<file path="src/rtl/fetch_stage.sv">
// fetch_stage: P5 MIPS instruction fetch, one-entry skid buffer and IF/ID register
module fetch_stage #(
  parameter logic [31:0] RESET_PC = 32'h0000_3000
) (
  input  logic        clk,
  input  logic        reset,
  output logic        imem_req,
  output logic [31:0] imem_addr,
  input  logic        imem_ack,
  input  logic [31:0] imem_rdata,
  input  logic        stall,
  input  logic        redirect,
  input  logic [31:0] redirect_pc,
  output logic [31:0] instr_D,
  output logic [31:0] pc_D,
  output logic [31:0] pc8_D,
  output logic        valid_D
);
  typedef enum logic {FETCH, FULL} state_t;
  state_t state, state_nx;
  logic [31:0] pc, pc_nx, pend_pc, pend_pc_nx, skid_instr, skid_pc;
  logic [31:0] d_instr_nx, d_pc_nx;
  logic pend, pend_nx, ack, redir, load_skid, d_valid_nx;
  assign imem_req  = (state == FETCH) && reset;
  assign imem_addr = pc;
  assign pc8_D     = pc_D + 32'd8;
  assign ack       = (state == FETCH) && imem_ack;
  assign redir     = redirect && !stall;
  always_ff @(posedge clk or negedge reset)
    if (!reset) state <= FETCH;
    else        state <= state_nx;
  // Whatever is handed to D when a redirect lands is the delay slot, so only
  // the fetch after it is steered: directly if pc already moved past it, via pend otherwise.
  always_comb begin
    state_nx   = state;
    pc_nx      = pc;
    pend_nx    = pend;
    pend_pc_nx = pend_pc;
    load_skid  = 1'b0;
    d_instr_nx = 32'd0;
    d_pc_nx    = pc_D;
    d_valid_nx = 1'b0;
    if (state == FULL) begin
      d_instr_nx = skid_instr;
      d_pc_nx    = skid_pc;
      d_valid_nx = 1'b1;
      state_nx   = stall ? FULL : FETCH;
      pc_nx      = redir ? redirect_pc : pc;
    end else if (ack) begin
      d_instr_nx = imem_rdata;
      d_pc_nx    = pc;
      d_valid_nx = 1'b1;
      pc_nx      = redir ? redirect_pc : pend ? pend_pc : pc + 32'd4;
      pend_nx    = 1'b0;
      load_skid  = stall;
      state_nx   = stall ? FULL : FETCH;
    end else if (redir) begin
      pend_nx    = 1'b1;
      pend_pc_nx = redirect_pc;
    end
  end
  always_ff @(posedge clk or negedge reset)
    if (!reset) begin
      pc         <= RESET_PC;
      pend       <= 1'b0;
      pend_pc    <= 32'd0;
      skid_instr <= 32'd0;
      skid_pc    <= 32'd0;
      instr_D    <= 32'd0;
      pc_D       <= 32'd0;
      valid_D    <= 1'b0;
    end else begin
      pc      <= pc_nx;
      pend    <= pend_nx;
      pend_pc <= pend_pc_nx;
      if (load_skid) begin
        skid_instr <= imem_rdata;
        skid_pc    <= pc;
      end
      if (!stall) begin
        instr_D <= d_instr_nx;
        pc_D    <= d_pc_nx;
        valid_D <= d_valid_nx;
      end
    end
endmodule

</file>
<file path="config.mk">
export PLATFORM = ihp-sg13g2
export DESIGN_NAME = fetch_stage
export DESIGN_NICKNAME = d
export VERILOG_FILES = /design/src/rtl/fetch_stage.sv
export SDC_FILE = /design/constraint.sdc
export NUM_CORES = 1
export LEC_CHECK = 0
export BUFFER_PORTS_ARGS = -buffer_cell sg13g2_buf_2
export CAP_MARGIN = 20
export CORE_MARGIN = 24
export CORE_UTILIZATION = 47
export CTS_BUF_LIST = sg13g2_buf_4 sg13g2_buf_8
export DETAILED_ROUTE_END_ITERATION = 6
export GPL_TIMING_DRIVEN = 1
export MAX_ROUTING_LAYER = Metal4
export PLACE_DENSITY = 0.73
export SLEW_MARGIN = 20
export SYNTH_ARGS = -nofsm -noshare
export SYNTH_HDL_FRONTEND = slang
export SYNTH_SLANG_ARGS = --single-unit
</file>
<file path="constraint.sdc">
create_clock -name clk -period 1.8 [get_ports clk]
set_clock_uncertainty 0.05 [all_clocks]
set_input_delay 0 -clock clk [delete_from_list [all_inputs] [get_ports clk]]
set_output_delay 0 -clock clk [all_outputs]
set_load 0.02 [all_outputs]
</file>
==> results of run 1 <==
-- final timing paths --
| kind | to | cells past startpoint | start |
|---|---|---|---|
| min in group asynchronous | skid_pc[22]$_DFFE_PN0P_ | 2 | reset |
| worst min register to register | skid_pc[3]$_DFFE_PN0P_ | 2 | skid_pc[3]$_DFFE_PN0P_ |
| max in group asynchronous | skid_pc[29]$_DFFE_PN0P_ | 5 | reset |
| worst max-delay path | pc8_D[17] | 6 | pc_D[5]$_DFFE_PN0P_ |
| worst max register to register | imem_addr[30]$_DFFE_PN0P_ | 6 | imem_addr[4]$_DFFE_PN0P_ |
| worst min-delay path | imem_addr[2]$_DFFE_PN0P_ | 4 | redirect |
-- cells in the mapped netlist (2+ instances only) --
| master | n |
|---|---|
| sg13g2_nor2_1 | 54 |
| sg13g2_a221oi_1 | 25 |
| sg13g2_nor2b_1 | 10 |
| sg13g2_nand2_1 | 73 |
| sg13g2_buf_1 | 65 |
| sg13g2_nor3_1 | 7 |
| sg13g2_nand4_1 | 11 |
| sg13g2_inv_1 | 17 |
| sg13g2_dfrbpq_1 | 195 |
| sg13g2_mux2_1 | 86 |
| sg13g2_buf_8 | 3 |
| sg13g2_a21o_1 | 2 |
| sg13g2_nor3_2 | 2 |
| sg13g2_o21ai_1 | 85 |
| sg13g2_and3_1 | 21 |
| sg13g2_nor4_2 | 2 |
| sg13g2_a21oi_1 | 80 |
| sg13g2_nand3_1 | 26 |
| sg13g2_xnor2_1 | 21 |
| sg13g2_and2_1 | 46 |
| sg13g2_a22oi_1 | 39 |
| sg13g2_buf_2 | 17 |
| sg13g2_nor4_1 | 2 |
| sg13g2_and4_1 | 3 |
| sg13g2_xor2_1 | 25 |
| sg13g2_nand2b_1 | 5 |
-- area by class of cell --
| class | count | area, µm² | area share (%) |
|---|---|---|---|
| Multi-Input combinational cell | 631 | 6930 | 31.9 |
| Inverter | 17 | 92.5 | 0.427 |
| Sequential cell | 195 | 9550 | 44.0 |
| Clock inverter | 3 | 16.3 | 0.0753 |
| Clock buffer | 49 | 1160 | 5.33 |
| Timing Repair Buffer | 399 | 3950 | 18.2 |
-- cells by family after synthesis --
| group | Yosys count | synth area share [%] |
|---|---|---|
| AOI/OAI and AO/OA | 231 | 13.3 |
| and+or+nand+nor | 267 | 13.6 |
| muxes | 87 | 9.12 |
| xor gates and xnor gates | 46 | 3.85 |
| DFF | 195 | 55.2 |
| buffers and inverters | 104 | 4.90 |
-- registers in the layout (all words and copies together), names as in the netlist --
name	flops
pc_D	32
pend_pc	32
pend	1
imem_addr	32
state	1
skid_instr	32
valid_D	1
skid_pc	32
instr_D	32
-- power breakdown --
part,internal (W),total (W),switching [W]
Combinational,0.00108,0.00235,0.00127
Clock,0.00200,0.00318,0.00118
Sequential,0.00705,0.00761,0.000553
Total,0.0101,0.0131,0.00300
-- worst max-delay path, cell delays in order (launching register included) --
cell and delay (ns):
sg13g2_dfrbpq_1 0.23, sg13g2_and4_1 0.22, sg13g2_and2_1 0.16, sg13g2_and3_1 0.23, sg13g2_nand4_1 0.16, sg13g2_xnor2_1 0.12
sg13g2_buf_2 0.11
-- routing by layer --
layer	track usage (%)	routed length (µm)	up-vias
Metal4	0.293	1320	0
Metal2	20.6	19200	3623
Metal1	-	-	4154
Metal3	14.5	17900	149
Metal5	-	0	-
-- stage by stage --
stage	cells	utilization, %
after floorplan	930	-
after global placement	1171	53.5
after detailed placement	1172	53.5
after CTS	1291	59.8
after global routing	1294	59.9
final	1294	59.9
-- cells in the final DEF, fill, tap and decap left out, types with 2 or more instances in the layout --
cell,instances
sg13g2_nor4_2,3
sg13g2_buf_2,209
sg13g2_nand2_1,73
sg13g2_a221oi_1,25
sg13g2_buf_1,118
sg13g2_nand4_1,11
sg13g2_nor3_2,2
sg13g2_buf_4,2
sg13g2_nand2b_1,5
sg13g2_a21oi_1,80
sg13g2_o21ai_1,85
sg13g2_mux2_1,86
sg13g2_buf_8,52
sg13g2_and2_1,46
sg13g2_nor2_1,54
sg13g2_xor2_1,25
sg13g2_a22oi_1,39
sg13g2_dlygate4sd3_1,67
sg13g2_inv_1,20
sg13g2_nor2b_1,10
sg13g2_nand3_1,26
sg13g2_and4_1,3
sg13g2_and3_1,21
sg13g2_dfrbpq_1,195
sg13g2_nor3_1,7
sg13g2_a21o_1,2
sg13g2_xnor2_1,21
-- what timing repair did --
action | 4_1_cts | 5_1_grt
gates resized for setup | 0 | 1
setup buffers | 0 | 3
endpoints found under the hold margin | 130 | 0
setup endpoints to repair | 0 | 10
hold buffers | 67 | 0
==> impl_metrics.env, run 1 <==
export IMPL_outcome="complete, but fails checks"
export IMPL_failing_checks="fanout limit"
export IMPL_num_tap_cells=0
export IMPL_area_growth_synth_to_final_pct=25.2
export IMPL_power_density_mw_per_mm2=605
export IMPL_tightestPinTransition_ns=0.408
export IMPL_grt_antenna_before_repair=0
export IMPL_report_final_setup_viol=0
export IMPL_first_iteration_detailed_routing_drc_count=468
export IMPL_placed_cell_area_mm2=0.0194
export IMPL_std_cell_rows=50
export IMPL_power_ir_vdd_worst_mv=12.7
export IMPL_synthDominantCellAreaShare_pct=55.2
export IMPL_timing_final_ws_setup_ns=0.222
export IMPL_route_detailed_drc=0
export IMPL_max_freq_mhz=634
export IMPL_drv_fanout=1
export IMPL_mapped_avg_cell_area_um2=18.6
export IMPL_synth_lib_cells_used_distinct=34
export IMPL_netlist_top_cells_area="sg13g2_dfrbpq_1 (55%), sg13g2_mux2_1 (9.0%), sg13g2_o21ai_1 (4.5%)"
export IMPL_port_buffer_count=198
export IMPL_postRouteAntennaNets=0
export IMPL_post_synth_instance_area_mm2=0.0173
export IMPL_cts_clock_pin_slew_for_the_worst_setup_and_hold_paths_ns=0.03
export IMPL_die_height_um=240
export IMPL_synth_nets=999
export IMPL_post_layout_total_power_w=0.0131
export IMPL_tritoncts_clock_tree="built"
export IMPL_io_pins=199
export IMPL_die_area_mm2=0.0576
export IMPL_whs_ns=0.0595
export IMPL_clock_root_buffer="sg13g2_buf_8"
export IMPL_p_leak_nw=1060
export IMPL_synth_seq_area_share_pct=55.2
export IMPL_place_detailed_hpwl_um=30400
export IMPL_clock_latency_at_the_later_pin_of_the_worst_skew_pair_ns=0.31
export IMPL_drt_first_pass_iters=4
export IMPL_fp_coreArea_mm2=0.0362
export IMPL_class_of_the_most_critical_hold_timing_path="in2reg"
export IMPL_fin_crit_sh_pct=87.7
export IMPL_cap_viol_max_count=0
export IMPL_route_detailed_wl_per_inst_um=29.7
export IMPL_crit_fanout=7
export IMPL_fraction_of_layout_instances_using_a_drive_strength_above_1_pct=21.0
export IMPL_worst_setup_path_start_kind="flop"
export IMPL_ys_ff_latch=195
export IMPL_crit_end_category="primary output"
export IMPL_hold_violations=0
export IMPL_synthesized_instance_count=930
export IMPL_synthDominantAreaCellType="sg13g2_dfrbpq_1"
export IMPL_number_of_global_route_vias_before_repair=8383
export IMPL_gp_congestion=0.682
export IMPL_grt_overflow_total=0
export IMPL_grt_total_usage_pct=12.0
export IMPL_slew_violations=0
export IMPL_final_cell_area_mm2=0.0217
export IMPL_vias=7926
export IMPL_cts_htree_levels=5
export IMPL_sum_neg_setup_slack_ns=0
export IMPL_relSlewSlack_pct=83.7
export IMPL_yosysWarnings=1
export IMPL_timing_reg2reg_setup_slack_ns=0.26
export IMPL_post_place_ws_ns=0.287
export IMPL_filler_cell_count=1855
export IMPL_grt_first_pass_wirelength_um=58700
export IMPL_routed_via_density=6.13
export IMPL_antenna_cells_inserted=0
export IMPL_crit_type="reg2out"
export IMPL_cts_buffers=49
export IMPL_worst_endpoint_arrival_ns=1.53
export IMPL_x_dimension_of_the_die_um=240
export IMPL_rsz0062_at_grt="no"
export IMPL_finish_net_count=1362
export IMPL_min_clock_period_post_route_ns=1.58
export IMPL_largest_net_degree_at_the_start_of_global_routing=17
export IMPL_synth_top_flop_cell="sg13g2_dfrbpq_1"
export IMPL_cts_path_max_buffers=3
export IMPL_critPathRequiredTime_ns=1.75
export IMPL_start_util_pct=47.9
export IMPL_finalWirelength_um=38400
export IMPL_cts_sink_count=195
(Power assumes the default switching activity.)
==> run 2, diff against run 1 <==
--- a/config.mk
+++ b/config.mk
@@ -5,6 +5,7 @@
 export SDC_FILE = /design/constraint.sdc
 export NUM_CORES = 1
 export LEC_CHECK = 0
+export ABC_AREA = 1
 export BUFFER_PORTS_ARGS = -buffer_cell sg13g2_buf_2
 export CAP_MARGIN = 20
 export CORE_MARGIN = 24
==> run 2 against run 1 <==
  * Count of clock-buffer cells in the layout did not move
  * Core utilization rose by 4.9 points
  * Sequential share of layout area fell by 2.0 points
  * Combinational power rose by 8.9%
  * Synthesized cell count rose by 10%
  * The flow finishes with violations (fanout limit, setup timing)
  * Via count rose by 12%
  * Worst hold slack got worse by 0.0064 ns
  * Critical path depth rose by 25
  * Cell count rose by 21%
  * Sequential power fell by 4.3%
==> impl_metrics.env, run 2 <==
export IMPL_cellInternalPower_w=0.00996
export IMPL_p_leak_nw=945
export IMPL_ys_ff_latch=195
export IMPL_vias=8849
export IMPL_post_synth_instance_area_mm2=0.0170
export IMPL_power_density_mw_per_mm2=573
export IMPL_synth_top_flop_cell="sg13g2_dfrbpq_1"
export IMPL_cap_viol_max_count=0
export IMPL_die_height_um=238
export IMPL_drv_fanout=1
export IMPL_r2r_cells=17
export IMPL_start_util_pct=48.3
export IMPL_synth_simple_gate_area_share_pct=13.9
export IMPL_num_tap_cells=0
export IMPL_finish_net_count=1627
export IMPL_area_growth_synth_to_final_pct=34.3
export IMPL_class_of_the_most_critical_hold_timing_path="in2async"
export IMPL_metal2Wirelength_um=20400
export IMPL_rsz0062_at_grt="yes"
export IMPL_synth_seq_area_share_pct=56.3
export IMPL_cp_slowest_stage_delay_ns=0.19
export IMPL_layout_commonest_cell="sg13g2_buf_1"
export IMPL_grt_total_usage_pct=13.3
export IMPL_cts_buffers=49
export IMPL_antenna_cells_inserted=0
export IMPL_multiInputGateArea_mm2=0.00638
export IMPL_report_final_setup_viol=29
export IMPL_mapped_avg_cell_area_um2=16.5
export IMPL_netlist_top_cells_area="sg13g2_dfrbpq_1 (56%), sg13g2_o21ai_1 (8.4%), sg13g2_nand2_1 (7.8%)"
export IMPL_cts_clock_pin_slew_for_the_worst_setup_and_hold_paths_ns=0.03
export IMPL_synthDominantCellAreaShare_pct=56.3
export IMPL_failing_checks="fanout limit, setup timing"
export IMPL_grt_overflow_total=0
export IMPL_timing_final_ws_setup_ns=-0.949
export IMPL_crit_slowest_cell="sg13g2_dfrbpq_2"
export IMPL_timing_reg2reg_setup_slack_ns=-0.32
export IMPL_x_dimension_of_the_die_um=238
export IMPL_post_place_ws_ns=-0.515
export IMPL_r2r_end="imem_addr[27]$_DFFE_PN0P_"
export IMPL_rr_startpoint="imem_addr[3]$_DFFE_PN0P_"
export IMPL_synth_common_cells="sg13g2_dfrbpq_1 (195), sg13g2_nand2_1 (183), sg13g2_o21ai_1 (157)"
export IMPL_route_metal3_wl_um=18900
export IMPL_synth_lib_cells_used_distinct=28
export IMPL_most_common_layout_cells="sg13g2_buf_1 (258), sg13g2_buf_2 (217), sg13g2_dfrbpq_1 (188)"
export IMPL_crit_type="reg2out"
export IMPL_hold_violations=0
export IMPL_grt_antenna_before_repair=0
export IMPL_grt_first_pass_wirelength_um=64800
export IMPL_clock_latency_at_the_later_pin_of_the_worst_skew_pair_ns=0.31
export IMPL_relSlewSlack_pct=86.8
export IMPL_crit_fanout=2
export IMPL_filler_cell_count=1722
export IMPL_fin_crit_sh_pct=153
export IMPL_die_area_mm2=0.0566
export IMPL_route_detailed_drc=0
export IMPL_place_detailed_hpwl_um=30200
export IMPL_p_clk_share_pct=24.6
export IMPL_worst_setup_path_start_kind="flop"
export IMPL_critPathRequiredTime_ns=1.75
export IMPL_synth_comb_area_leader="compound AO/OA/AOI/OAI gates"
export IMPL_clock_root_buffer="sg13g2_buf_8"
export IMPL_crit_end_category="primary output"
export IMPL_pwr_share_comb_pct=19.6
export IMPL_route_detailed_wl_per_inst_um=26.2
export IMPL_synth_mux_area_fraction_pct=4.61
export IMPL_min_clock_period_post_route_ns=2.75
export IMPL_p_sw_share_pct=23.6
export IMPL_placed_cell_area_mm2=0.0198
export IMPL_max_freq_mhz=364
export IMPL_yosys_area_share_xor_xnor_pct=2.40
export IMPL_synth_nets=1095
export IMPL_cts_sink_count=195
export IMPL_power_switching_w=0.00308
export IMPL_drt_first_pass_iters=5
export IMPL_seqCellArea_mm2=0.00957
export IMPL_largest_net_degree_at_the_start_of_global_routing=17
export IMPL_cts_path_max_buffers=3
export IMPL_number_of_global_route_vias_before_repair=9627
export IMPL_finalWirelength_um=40900
export IMPL_crit_start="pc_D[3]$_DFFE_PN0P_"
export IMPL_worst_endpoint_arrival_ns=2.70
export IMPL_share_seq_of_total_power_pct=55.8
export IMPL_synthDominantAreaCellType="sg13g2_dfrbpq_1"
export IMPL_critical_path_top_cell_by_count="sg13g2_buf_1"
export IMPL_std_cell_rows=49
export IMPL_tritoncts_clock_tree="built"
export IMPL_port_buffer_count=198
export IMPL_tightestPinTransition_ns=0.331
export IMPL_fp_coreArea_mm2=0.0351
export IMPL_post_layout_total_power_w=0.0130
export IMPL_yosysWarnings=1
export IMPL_cts_htree_levels=5
export IMPL_synth_compound_gate_area_share_pct=16.4
export IMPL_fraction_of_layout_instances_using_a_drive_strength_above_1_pct=20.8
export IMPL_synth_most_common_cell="sg13g2_dfrbpq_1"
export IMPL_routed_via_density=5.67
export IMPL_final_cell_area_mm2=0.0228
export IMPL_detailroute_wirelength_metal4_um=1690
export IMPL_slew_violations=0
export IMPL_io_pins=199
export IMPL_power_ir_vdd_worst_mv=22.6
export IMPL_first_iteration_detailed_routing_drc_count=484
export IMPL_outcome="complete, but fails checks"
export IMPL_synthesized_instance_count=1026
export IMPL_postRouteAntennaNets=0
export IMPL_gp_congestion=0.699
run 2: worst max path at each step:
stage                      endpoint  slack (ns)
after floorplan           pc8_D[30]       -0.53
after detailed placement  pc8_D[31]       -0.52
after CTS                 pc8_D[31]       -0.76
final                      pc8_D[9]       -0.95
after global routing      pc8_D[31]       -1.22
after global placement    pc8_D[31]       -0.39
run 2: power groups by stage:
stage	sequential [W]	clock, W	combinational (W)
floorplan	0.00748	0	0.00111
global placement	0.00728	0	0.00236
detailed placement	0.00731	0	0.00240
CTS	0.00727	0.00323	0.00258
global route	0.00735	0.00342	0.00283
finish	0.00728	0.00321	0.00256
run 2: layout make-up:
class / instances / area share, %
timing repair buffer: 548 / 22.2
multi-input combinational: 659 / 28.0
sequential: 195 / 42.0
clock inverter: 5 / 0.120
clock buffer: 49 / 5.08
inverter: 105 / 2.58
run 2: per-layer routing:
layer	GRT usage (%)	up-vias	share of wire [%]
Metal1	-	4649	-
Metal2	22.2	4009	50
Metal3	16.0	191	46
Metal4	1.15	0	4.1
Metal5	-	-	0
run 2: kinds of logic after synthesis:
family | count (synthesis)
mux | 43
buf+inv | 172
compound gates | 290
simple gates | 298
xor+xnor | 28
flops | 195
run 2: timing repair:
| item | CTS | global route |
|---|---|---|
| gates resized for setup | 8 | 23 |
| pin swaps | 13 | 25 |
| endpoints found under the hold margin | 131 | 0 |
| setup endpoints to repair | 24 | 38 |
| hold buffers | 67 | 0 |
| setup buffers | 147 | 46 |
run 2: per-stage QoR:
stage,util (%),cells,TNS [ns],hold WS [ns]
floorplan,-,1026,-5.71,0.0465
global placement,56.3,1354,-4.03,0.142
detailed placement,56.3,1354,-5.38,0.144
CTS,65.9,1621,-12.70,0.0291
global route,64.8,1561,-19.92,0.0448
finish,64.8,1561,-13.45,0.0531
run 2: worst max-delay path, delay by kind of cell (launching register included):
family | cells | cell delay [ns]
xor+xnor | 1 | 0.10
simple gates | 5 | 0.38
buf+inv | 25 | 1.69
flops | 1 | 0.19
==> run 3, diff against run 2 <==
--- a/config.mk
+++ b/config.mk
@@ -13,6 +13,7 @@
 export CTS_BUF_LIST = sg13g2_buf_4 sg13g2_buf_8
 export DETAILED_ROUTE_END_ITERATION = 6
 export GPL_TIMING_DRIVEN = 1
+export HOLD_SLACK_MARGIN = 0.1
 export MAX_ROUTING_LAYER = Metal4
 export PLACE_DENSITY = 0.73
 export SLEW_MARGIN = 20
==> run 3 against run 2 <==
  * Combinational power about the same
  * Highest routed layer unchanged
  * Cell count about the same
  * Sequential power is essentially flat
  * Register-to-register slack hardly changed
  * Flip-flop and latch count unchanged
  * Clock power hardly changed
  * Core utilization barely moved
  * Largest cell class unchanged
  * Non-clock buffer count grew 1
  * Critical path depth unchanged
  * The run still ends with fanout limit, setup timing unresolved
  * Die area unchanged
  * Sequential share of layout area hardly changed
==> impl_metrics.env, run 3 (synthesized netlist as in run 2, its figures left out) <==
export IMPL_cp_slowest_stage_delay_ns=0.19
export IMPL_sum_neg_setup_slack_ns=-13.49
export IMPL_drt_first_pass_iters=5
export IMPL_grt_overflow_total=0
export IMPL_critPathRequiredTime_ns=1.75
export IMPL_fraction_of_layout_instances_using_a_drive_strength_above_1_pct=20.7
export IMPL_finalWirelength_um=41000
export IMPL_antenna_cells_inserted=0
export IMPL_crit_slowest_cell="sg13g2_dfrbpq_2"
export IMPL_route_detailed_drc=0
export IMPL_whs_ns=0.196
export IMPL_min_clock_period_post_route_ns=2.75
export IMPL_cap_viol_max_count=0
export IMPL_fp_coreArea_mm2=0.0351
export IMPL_relSlewSlack_pct=86.9
export IMPL_largest_net_degree_at_the_start_of_global_routing=17
export IMPL_cts_path_max_buffers=3
export IMPL_area_growth_synth_to_final_pct=34.3
export IMPL_num_tap_cells=0
export IMPL_failing_checks="fanout limit, setup timing"
export IMPL_p_leak_nw=945
export IMPL_die_area_mm2=0.0566
export IMPL_tightestPinTransition_ns=0.328
export IMPL_route_detailed_wl_per_inst_um=26.3
export IMPL_timing_final_ws_setup_ns=-0.953
export IMPL_rsz0062_at_grt="yes"
export IMPL_class_of_the_most_critical_hold_timing_path="in2reg"
export IMPL_layout_commonest_cell="sg13g2_buf_1"
export IMPL_vias=8844
export IMPL_report_final_setup_viol=29
export IMPL_postRouteAntennaNets=0
export IMPL_power_ir_vdd_worst_mv=22.6
export IMPL_filler_cell_count=1719
export IMPL_hold_violations=0
export IMPL_power_density_mw_per_mm2=573
export IMPL_outcome="complete, but fails checks"
export IMPL_seqCellArea_mm2=0.00957
export IMPL_cts_clock_pin_slew_for_the_worst_setup_and_hold_paths_ns=0.03
export IMPL_drv_fanout=1
export IMPL_grt_antenna_before_repair=0
export IMPL_gp_congestion=0.699
export IMPL_grt_first_pass_wirelength_um=64900
export IMPL_fin_crit_sh_pct=153
export IMPL_min_path_cells=4
export IMPL_max_freq_mhz=363
export IMPL_cts_htree_levels=5
export IMPL_timing_reg2reg_setup_slack_ns=-0.32
export IMPL_most_common_layout_cells="sg13g2_buf_1 (258), sg13g2_buf_2 (217), sg13g2_dfrbpq_1 (188)"
export IMPL_multiInputGateArea_mm2=0.00638
export IMPL_critical_path_top_cell_by_count="sg13g2_buf_1"
export IMPL_io_pins=199
export IMPL_worst_setup_path_start_kind="flop"
export IMPL_routed_via_density=5.66
export IMPL_tritoncts_clock_tree="built"
export IMPL_grt_total_usage_pct=13.3
export IMPL_worst_endpoint_arrival_ns=2.70
export IMPL_utilization_after_layout_pct=64.9
export IMPL_die_height_um=238
export IMPL_place_detailed_hpwl_um=30200
export IMPL_clock_latency_at_the_later_pin_of_the_worst_skew_pair_ns=0.31
export IMPL_cts_buffers=49
export IMPL_port_buffer_count=198
export IMPL_slew_violations=0
export IMPL_number_of_global_route_vias_before_repair=9629
export IMPL_crit_fanout=2
export IMPL_x_dimension_of_the_die_um=238
export IMPL_crit_type="reg2out"
export IMPL_finish_net_count=1628
export IMPL_cts_sink_count=195
export IMPL_crit_end_category="primary output"
export IMPL_r2r_cells=17
export IMPL_clock_root_buffer="sg13g2_buf_8"
export IMPL_first_iteration_detailed_routing_drc_count=461
export IMPL_std_cell_rows=49
export IMPL_start_util_pct=48.3
[run 3: cell types whose count changed in the layout (fill, tap and decap cells not counted)]
cell	previous run	this run
sg13g2_dlygate4sd3_1	67	68
[run 3: final timing paths]
path | startpoint | end
max | pc_D[3]$_DFFE_PN0P_ | pc8_D[9]
min | redirect_pc[30] | pend_pc[30]$_DFFE_PN0P_
max reg2reg | imem_addr[3]$_DFFE_PN0P_ | imem_addr[27]$_DFFE_PN0P_
min reg2reg | skid_pc[7]$_DFFE_PN0P_ | skid_pc[7]$_DFFE_PN0P_
max in group asynchronous | reset | instr_D[16]$_DFFE_PN0N_
min in group asynchronous | reset | pend_pc[12]$_DFFE_PN0P_
[run 3: final cells by class]
class / count / share of cell area, %
inverter: 105 / 2.58
clock inverter: 5 / 0.119
timing repair buffer: 549 / 22.3
sequential: 195 / 42.0
clock buffer: 49 / 5.07
multi-input combinational: 659 / 28.0
[run 3: per-stage QoR]
stage,instances,setup slack (ns),total power [W],area (µm²)
3_3_place_gp,1354,-0.387,0.00964,19800
5_1_grt,1562,-1.22,0.0136,22800
6_report,1562,-0.953,0.0131,22800
4_1_cts,1622,-0.764,0.0131,23100
2_1_floorplan,1026,-0.526,0.00859,17000
3_5_place_dp,1354,-0.515,0.00971,19800
[run 3: report_power, final]
group	switching, W	total [W]	internal [W]
clock network	0.00121	0.00321	0.00200
logic	0.00153	0.00257	0.00104
registers	0.000350	0.00728	0.00693
[run 3: critical path: cells and delay by family (launching register included)]
family        cells  cell delay [ns]
buf+inv          25             1.71
flops             1             0.19
xor+xnor          1             0.10
simple gates      5             0.38
[run 3: repair_timing]
action | CTS | global route
gates resized for setup | 8 | 23
setup buffers | 147 | 46
pin swaps | 13 | 25
endpoints found under the setup margin | 24 | 38
hold buffers | 68 | 0
hold endpoints to repair | 136 | 0
[run 3: layer usage]
| layer | routed length (µm) | share of wire [%] | vias to the layer above | GRT usage (%) |
|---|---|---|---|---|
| Metal1 | - | - | 4651 | - |
| Metal2 | 20600 | 50 | 4012 | 22.2 |
| Metal3 | 18900 | 46 | 181 | 16.0 |
| Metal4 | 1580 | 3.8 | 0 | 1.15 |
| Metal5 | 0 | 0 | - | - |
